**src/rtl/add16se_rr_sched.sv**
```systemverilog
// -----------------------------------------------------------------------------
// add16se_rr_sched
//
// Round-robin scheduler that time-shares one external combinational 16-bit
// sign-extended adder among NREQ requesters. One operation is outstanding at
// a time: the winner's operands are registered onto the adder inputs, the
// 17-bit adder output is captured, and the result is returned together with
// the requester index on a single valid/ready response channel. The sum is
// never inspected, so exact and approximate adder variants plug in unchanged.
//
// Configuration macro: ADD16SE_SCHED_OREG_EN
//   defined   : adds a register on add_o and a CAPT state (latency 3 cycles)
//   undefined : add_o captured directly into rsp_sum (latency 2 cycles)
//
// Ports
//   clk        in   rising-edge clock
//   rst        in   asynchronous active-high reset
//   req_valid  in   [NREQ]      per-requester operand valid
//   req_ready  out  [NREQ]      per-requester grant, one-hot or zero (comb)
//   req_a      in   [16*NREQ]   operand A, requester i at [16i+15:16i]
//   req_b      in   [16*NREQ]   operand B, same packing
//   add_a      out  [16]        shared adder operand A (registered)
//   add_b      out  [16]        shared adder operand B (registered)
//   add_o      in   [17]        shared adder result
//   rsp_valid  out              result valid (registered)
//   rsp_ready  in               result accepted
//   rsp_sum    out  [17]        captured adder result
//   rsp_id     out  [IDW]       requester index owning rsp_sum
//   busy       out              high whenever not IDLE
//   ops_cnt    out  [16]        completed response handshakes, wrapping
// -----------------------------------------------------------------------------
module add16se_rr_sched #(
  parameter int NREQ = 4,
  parameter int IDW  = 2
) (
  input  logic                 clk,
  input  logic                 rst,
  input  logic [NREQ-1:0]      req_valid,
  output logic [NREQ-1:0]      req_ready,
  input  logic [16*NREQ-1:0]   req_a,
  input  logic [16*NREQ-1:0]   req_b,
  output logic [15:0]          add_a,
  output logic [15:0]          add_b,
  input  logic [16:0]          add_o,
  output logic                 rsp_valid,
  input  logic                 rsp_ready,
  output logic [16:0]          rsp_sum,
  output logic [IDW-1:0]       rsp_id,
  output logic                 busy,
  output logic [15:0]          ops_cnt
);

  localparam logic [1:0] S_IDLE  = 2'd0;
  localparam logic [1:0] S_ISSUE = 2'd1;
`ifdef ADD16SE_SCHED_OREG_EN
  localparam logic [1:0] S_CAPT  = 2'd2;
`endif
  localparam logic [1:0] S_HOLD  = 2'd3;

  localparam logic [IDW-1:0] LAST_IDX = IDW'(NREQ - 1);
  localparam logic [IDW:0]   NREQ_W   = (IDW + 1)'(NREQ);

  logic [1:0]     r_state;
  logic [IDW-1:0] r_ptr;
  logic [15:0]    r_add_a;
  logic [15:0]    r_add_b;
  logic           r_rsp_valid;
  logic [16:0]    r_rsp_sum;
  logic [IDW-1:0] r_rsp_id;
  logic [15:0]    r_ops_cnt;
`ifdef ADD16SE_SCHED_OREG_EN
  logic [16:0]    r_oreg;
`endif

  logic [15:0]    w_op_a [NREQ];
  logic [15:0]    w_op_b [NREQ];
  logic           w_any;
  logic [IDW-1:0] w_win;
  logic [IDW:0]   w_scan;
  logic           w_grant_en;
  logic [IDW-1:0] w_ptr_next;

  // Unpack the flat operand buses into per-requester words.
  generate
    for (genvar gi = 0; gi < NREQ; gi++) begin : g_unpack
      assign w_op_a[gi] = req_a[16*gi +: 16];
      assign w_op_b[gi] = req_b[16*gi +: 16];
    end
  endgenerate

  // Round-robin pick: scan offsets from the highest down so the last match,
  // i.e. the one closest to r_ptr in the circular order, wins.
  always_comb begin
    w_any  = 1'b0;
    w_win  = '0;
    w_scan = '0;
    for (int k = NREQ - 1; k >= 0; k--) begin
      w_scan = {1'b0, r_ptr} + (IDW + 1)'(k);
      if (w_scan >= NREQ_W) begin
        w_scan = w_scan - NREQ_W;
      end
      if (req_valid[w_scan[IDW-1:0]]) begin
        w_any = 1'b1;
        w_win = w_scan[IDW-1:0];
      end
    end
  end

  // A grant is possible when idle, or when the held result leaves this cycle.
  // Reset is folded in so req_ready reads zero while reset is asserted.
  assign w_grant_en = !rst && w_any &&
                      ((r_state == S_IDLE) || ((r_state == S_HOLD) && rsp_ready));

  assign w_ptr_next = (w_win == LAST_IDX) ? '0 : (w_win + IDW'(1));

  generate
    for (genvar gi = 0; gi < NREQ; gi++) begin : g_ready
      assign req_ready[gi] = w_grant_en && (w_win == IDW'(gi));
    end
  endgenerate

  always_ff @(posedge clk or posedge rst) begin
    if (rst) begin
      r_state     <= S_IDLE;
      r_ptr       <= '0;
      r_add_a     <= '0;
      r_add_b     <= '0;
      r_rsp_valid <= 1'b0;
      r_rsp_sum   <= '0;
      r_rsp_id    <= '0;
      r_ops_cnt   <= '0;
`ifdef ADD16SE_SCHED_OREG_EN
      r_oreg      <= '0;
`endif
    end else begin
      // Operands and owner index change only on a grant; they otherwise keep
      // the last operation's values.
      if (w_grant_en) begin
        r_add_a  <= w_op_a[w_win];
        r_add_b  <= w_op_b[w_win];
        r_rsp_id <= w_win;
        r_ptr    <= w_ptr_next;
      end

      case (r_state)
        S_IDLE: begin
          if (w_grant_en) begin
            r_state <= S_ISSUE;
          end
        end
        S_ISSUE: begin
`ifdef ADD16SE_SCHED_OREG_EN
          r_oreg  <= add_o;
          r_state <= S_CAPT;
`else
          r_rsp_sum   <= add_o;
          r_rsp_valid <= 1'b1;
          r_state     <= S_HOLD;
`endif
        end
`ifdef ADD16SE_SCHED_OREG_EN
        S_CAPT: begin
          r_rsp_sum   <= r_oreg;
          r_rsp_valid <= 1'b1;
          r_state     <= S_HOLD;
        end
`endif
        S_HOLD: begin
          if (rsp_ready) begin
            r_ops_cnt   <= r_ops_cnt + 16'd1;
            r_rsp_valid <= 1'b0;
            r_state     <= w_grant_en ? S_ISSUE : S_IDLE;
          end
        end
        default: begin
          r_state <= S_IDLE;
        end
      endcase
    end
  end

  assign add_a     = r_add_a;
  assign add_b     = r_add_b;
  assign rsp_valid = r_rsp_valid;
  assign rsp_sum   = r_rsp_sum;
  assign rsp_id    = r_rsp_id;
  assign ops_cnt   = r_ops_cnt;
  assign busy      = (r_state != S_IDLE);

endmodule

```
**config.mk**
```make
export PLATFORM = asap7
export DESIGN_NAME = add16se_rr_sched
export DESIGN_NICKNAME = d
export VERILOG_FILES = /design/src/rtl/add16se_rr_sched.sv
export SDC_FILE = /design/constraint.sdc
export NUM_CORES = 1
export LEC_CHECK = 0
export ABC_AREA = 0
export BUFFER_PORTS_ARGS = -buffer_cell BUFx4_ASAP7_75t_R
export CORE_MARGIN = 0.75
export CORE_UTILIZATION = 43
export CORNER = TC
export DETAILED_ROUTE_END_ITERATION = 10
export GPL_ROUTABILITY_DRIVEN = 0
export HOLD_SLACK_MARGIN = 5.0
export PLACE_DENSITY = 0.7
export SLEW_MARGIN = 20
export SYNTH_ARGS = -nofsm -noshare
export SYNTH_HDL_FRONTEND = slang
export SYNTH_SLANG_ARGS = --single-unit
```
**constraint.sdc**
```tcl
# times in ps, capacitances in fF
create_clock -name clk -period 1235 [get_ports clk]
set_clock_uncertainty 5 [all_clocks]
set_input_delay 123.5 -clock clk [delete_from_list [all_inputs] [get_ports clk]]
set_output_delay 123.5 -clock clk [all_outputs]
set_load 0.5 [all_outputs]
```
==> results of run 1 <==
==> path summary, 6_finish.rpt <==
path                                   startpoint                 endpoint  depth (start not counted)
max                        r_state[0]$_DFFE_PP0P_             req_ready[0]                          5
min                         rsp_id[1]$_DFFE_PP0P_    rsp_id[1]$_DFFE_PP0P_                          1
max reg2reg                r_state[1]$_DFFE_PP0P_  ops_cnt[15]$_DFFE_PP0P_                          5
min reg2reg                 rsp_id[1]$_DFFE_PP0P_    rsp_id[1]$_DFFE_PP0P_                          1
max in group asynchronous                     rst    rsp_valid$_DFFE_PP0P_                          3
min in group asynchronous                     rst  rsp_sum[11]$_DFFE_PP0P_                          2
==> registers in the layout, summed over array words and instances (netlist names) <==
name / flops
add_b: 16
rsp_valid: 1
add_a: 16
rsp_sum: 17
ops_cnt: 16
r_ptr: 2
rsp_id: 2
r_state: 2
==> cell type report <==
type / instances / area [um2] / share of cell area, %
Clock buffer: 11 / 1.33 / 1.47
Clock inverter: 5 / 0.452 / 0.499
Inverter: 77 / 3.38 / 3.74
Multi-Input combinational cell: 293 / 28.9 / 31.9
Sequential cell: 72 / 27.3 / 30.1
Tap cell: 88 / 2.57 / 2.83
Tie cell: 72 / 3.15 / 3.48
Timing Repair Buffer: 230 / 23.5 / 26.0
==> cell usage in the layout, fill, tap and decap left out, types with 3 or more instances in the layout <==
master and count:
AND3x1 133, OR2x2 3, INVx1 76, TIEHIx1 72
OR3x1 6, DFFASRHQNx1 72, BUFx3 4, AND2x2 7
AO21x1 24, XNOR2x2 12, AOI21x1 3, NAND2x1 4
OA21x2 52, BUFx4 233, OR5x1 35, OAI21x1 5
==> stage by stage <==
step / cells / setup slack (ps)
detailed placement: 832 / 713
global placement: 830 / 714
global route: 848 / 665
finish: 848 / 687
CTS: 848 / 684
floorplan: 554 / 609
==> logic make-up after synthesis <==
logic type / count (synthesis) / synth area share (%)
DFF: 72 / 43.7
other: 1 / 0.0700
and+or+nand+nor: 192 / 28.6
AOI/OAI and AO/OA: 88 / 14.3
xor gates and xnor gates: 13 / 3.36
buffers and inverters: 117 / 10.1
==> power by group through the flow <==
stage | clock (mW) | sequential [mW] | combinational [mW]
after floorplan | 0 | 0.131 | 0.151
after global placement | 0 | 0.134 | 0.221
after detailed placement | 0 | 0.135 | 0.224
after CTS | 0.0485 | 0.132 | 0.225
after global routing | 0.0505 | 0.134 | 0.235
final | 0.0478 | 0.132 | 0.223
==> worst register-to-register path, delay by kind of cell (launching register included) <==
kind,cells,stage delay (ps)
XOR/XNOR,1,15
flip-flops,1,127
AND/OR/NAND/NOR,4,269
==> per-layer routing <==
metal  share of wire, %  global-route usage [%]  up-vias
M1                    -                       -     2147
M2                   35                    23.9     2976
M3                   43                    19.5      464
M4                   15                    5.92      120
M5                  7.0                    5.20        0
M6                    0                       0        0
M7                    0                       0        -
==> out/metrics.cfg, run 1 <==
[synth]
synthFlopType=DFFASRHQNx1
yosysMostFrequentCell=AND3x1
netlist_top_cells_area=DFFASRHQNx1, AND3x1, OA21x2, OR5x1, INVx1
avgSynthCellArea_um2=0.129
synthCells=483
synth_area_um2=62.5
ys_ff_latch=72
synth_top_area_cell=DFFASRHQNx1
synth_top_area_share_pct=43.7
synthArstFlopShare_pct=100
synth_seq_area_share_pct=43.7
ys_types=21
synth_common_cells=AND3x1, INVx1, DFFASRHQNx1, OA21x2, BUFx2
yosys_warnings=1

[pwr]
leakage_nw=69.3
p_sw_uw=136
p_per_area_nw_per_um2=4460
internal_power_uw=267
irDropWorstVdd_uv=1460
pwr-share-seq_pct=32.8
p_comb_share_pct=55.4
p_total_uw=404
switching_share_pct=33.8
clkPwrFrac_pct=11.8

[global_routing]
grt_start_max_net_pins=68
gr-total-overflow=0
grt_pass1_wl_um=2560
track_usage_pct=11.0
grt_pass1_vias=5513

[timing]
tightest_slew_ps=259
period_minus_slack_ps=548
fin_crit_sh_pct=44.4
final_max_slew_viol_count=0
relSlewSlack_pct=19.0
rsz0062_at_grt=no
whs_ps=51.5
setup_violations=0
max_freq_mhz=1820
fin_setup_tns_ps=0
finalHoldViolCount=0

[worst_setup_path]
setup.worst_path.end_class=primary output
critPathTopFamily=simple AND/OR/NAND/NOR gates
path_buf_inv=2
max_stage_delay_ps=76
crit_type=reg -> out
path_cells=INVx1 > OA211x2 > AND2x2 > AND3x1 > BUFx4
cp.required_ps=1107
r2r_setup_slack_ps=802
critPathArrivalTime_ps=420
crit_slowest_cell=AND2x2
critPathMaxFanout=38
startpoint_type=flip-flop

[detailed_routing]
ant_nets=0
wl_per_cell_um=1.93
drt_iter0_markers=114
m3_length_um=711
drt_wl_total_um=1640
vias=5707
via_per_inst=6.73
wl_m4_um=240
drc=0
firstDrtPassIters=3
detail_route.wirelength.m2_um=571

[run]
drv_cap=0

[clocking]
cts_tree=done
numCtsBuffers=9
clk_latency_ps=63
htreeDepth=3
cts.sinks=72
postCtsSetupRepairBufs=0
cts_resized=0
hold_buffers=0
cts_buffer_depth=2
cts_root_buf=BUFx4
clk_pin_slew_ps=24

[cells_and_area]
drive_gt1_share_pct=42.6
final_area_um2=90.6
layout.nets=907
fillerInstances=795
final_util_pct=63.3
syn_to_final_growth_pct=44.9
diodes=0

[floorplan]
die_x_um=13.6
start_util_pct=43.7
boundaryPins=225
dieHeight_um=13.6
dieArea_um2=184
fp-row-count=44
fp.coreArea_um2=143

[place]
hpwlAfterDp_um=1280
io_buffers=224
place_area_um2=88.8

[min_path]
hp-class=reg -> reg

[run_status]
status=finished clean

(Power assumes the default switching activity.)
==> run 2, diff against run 1 <==
Clock period 1235 ps to 515 ps, I/O delays scaled along.
==> out/metrics.cfg, run 2 (synthesis results as in run 1) <==
[cells_and_area]
layout_commonest_cell=BUFx4  ; unchanged
syn_to_final_growth_pct=47.4  ; was 44.9%
drive_gt1_share_pct=43.2  ; was 42.6%
final_util_pct=64.4  ; was 63.3%
layout_common_cells=BUFx4, AND3x1, INVx1, DFFASRHQNx1, TIEHIx1  ; unchanged
diodes=0  ; unchanged
layout.nets=914  ; was 907
fillerInstances=784  ; was 795
largest_register_ffs=17  ; unchanged

[timing]
max_freq_mhz=2340
fin_setup_tns_ps=0  ; unchanged
relSlewSlack_pct=32.2  ; was 19.0%
period_minus_slack_ps=427
tightest_slew_ps=217  ; was 259 ps
final.setup.worst_slack_ps=87.6  ; was 687 ps
fin_crit_sh_pct=83.0
rsz0062_at_grt=no  ; unchanged
finalHoldViolCount=0  ; unchanged
setup_violations=0  ; unchanged
final_max_slew_viol_count=0  ; unchanged
whs_ps=10.4  ; was 51.5 ps

[place]
io_buffers=224  ; unchanged
hpwlAfterDp_um=1260  ; was 1280 um
post-place-ws_ps=127  ; was 713 ps

[worst_setup_path]
setup.worst_path.end_class=primary output  ; unchanged
cp.required_ps=459  ; was 1107 ps
startpoint_type=flip-flop  ; unchanged
critPathArrivalTime_ps=371  ; was 420 ps
critPathMaxFanout=38  ; unchanged
crit_type=reg -> out  ; unchanged

[detailed_routing]
drc=0  ; unchanged
drt_iter0_markers=178  ; was 114
drt_wl_total_um=1690  ; was 1640 um
wl_per_cell_um=1.97  ; was 1.93 um
wl_m4_um=251  ; was 240 um
vias=5711  ; was 5,707
firstDrtPassIters=4  ; was 3
m3_length_um=753  ; was 711 um
detail_route.wirelength.m2_um=581  ; was 571 um
via_per_inst=6.68  ; was 6.73
ant_nets=0  ; unchanged

[pwr]
leakage_nw=71.5  ; was 69.3 nW
internal_power_uw=664  ; was 267 uW
clkPwrFrac_pct=12.2  ; was 11.8%
irDropWorstVdd_uv=2840  ; was 1460 uV
p_sw_uw=335  ; was 136 uW
switching_share_pct=33.5  ; was 33.8%
pwr-share-seq_pct=31.1  ; was 32.8%
p_per_area_nw_per_um2=10800  ; was 4460 nW/um2
p_comb_share_pct=56.7  ; was 55.4%
p_total_uw=998  ; was 404 uW

[clocking]
htreeDepth=3  ; unchanged
cts_root_buf=BUFx4  ; unchanged
cts_buffer_depth=2  ; unchanged
numCtsBuffers=9  ; unchanged
cts.sinks=72  ; unchanged
cts_resized=0  ; unchanged
clk_latency_ps=64  ; was 63 ps
cts_tree=done  ; unchanged
clk_pin_slew_ps=25  ; was 24 ps

[floorplan]
boundaryPins=225  ; unchanged
dieHeight_um=13.6  ; unchanged
dieArea_um2=184  ; unchanged
fp-row-count=44  ; unchanged
start_util_pct=43.7  ; unchanged
fp.coreArea_um2=143  ; unchanged
die_x_um=13.6  ; unchanged

[run_status]
status=finished clean  ; unchanged

[run]
drv_cap=0  ; unchanged

[global_routing]
gr-total-overflow=0  ; unchanged
grt_start_max_net_pins=73  ; was 68
grt_pass1_vias=5535  ; was 5,513
track_usage_pct=11.2  ; was 11.0%
grt_pass1_wl_um=2610  ; was 2560 um

[min_path]
hp-class=in -> reg  ; was reg -> reg

-- run 2: changes by cell type in the layout (fill, tap and decap cells not counted), sizes merged --
| cell | change |
|---|---|
| BUF | +8 |
| INV | -1 |
-- run 2: routing by layer --
metal | part of all wire (%) | track usage [%] | vias to the layer above
M7 | 0 | 0 | -
M6 | 0 | 0 | 0
M5 | 5.9 | 4.72 | 0
M4 | 15 | 6.30 | 121
M3 | 45 | 20.6 | 448
M2 | 34 | 23.7 | 2981
M1 | - | - | 2161
-- run 2: power groups by stage --
stage	combinational, mW	clock, mW	sequential (mW)
CTS	0.547	0.124	0.311
global placement	0.540	0	0.315
global route	0.592	0.129	0.315
finish	0.566	0.122	0.311
floorplan	0.363	0	0.313
detailed placement	0.545	0	0.316
-- run 2: timing repair --
action,4_1_cts,5_1_grt
setup buffers,0,0
hold buffers,0,1
hold endpoints to repair,0,1
-- run 2: final timing paths --
check                                        from                      end  slack [ps]  cells past startpoint
min in group asynchronous                     rst   r_state[1]$_DFFE_PP0P_          53                      3
min reg2reg                 rsp_id[1]$_DFFE_PP0P_    rsp_id[1]$_DFFE_PP0P_          52                      1
max reg2reg                ops_cnt[1]$_DFFE_PP0P_  ops_cnt[15]$_DFFE_PP0P_         128                      6
max                        r_state[0]$_DFFE_PP0P_             req_ready[3]          88                      6
min                                      add_o[0]   rsp_sum[0]$_DFFE_PP0P_          10                      2
max in group asynchronous                     rst   rsp_sum[8]$_DFFE_PP0P_         406                      3
-- run 2: cell type report --
class                           instances  area [um2]  share of cell area, %
Clock buffer                           12        1.50                   1.63
Clock inverter                          4       0.408                  0.443
Inverter                               77        3.38                   3.67
Multi-Input combinational cell        293        28.9                   31.4
Sequential cell                        72        27.3                   29.6
Tap cell                               88        2.57                   2.79
Tie cell                               72        3.15                   3.42
Timing Repair Buffer                  237        24.9                   27.1
-- run 2: per-stage QoR --
step / std cells / cell area [um2]
6_report: 855 / 92.1
5_1_grt: 855 / 92.1
4_1_cts: 850 / 90.7
3_5_place_dp: 834 / 88.8
3_3_place_gp: 834 / 88.8
2_1_floorplan: 554 / 65.6
-- run 2: critical path, cell delays in order (launching register included) --
cell and delay, ps:
DFFASRHQNx1 75, INVx1 18, BUFx3 36, OAI21x1 22, AND2x2 82, AND3x1 45, BUFx4 25
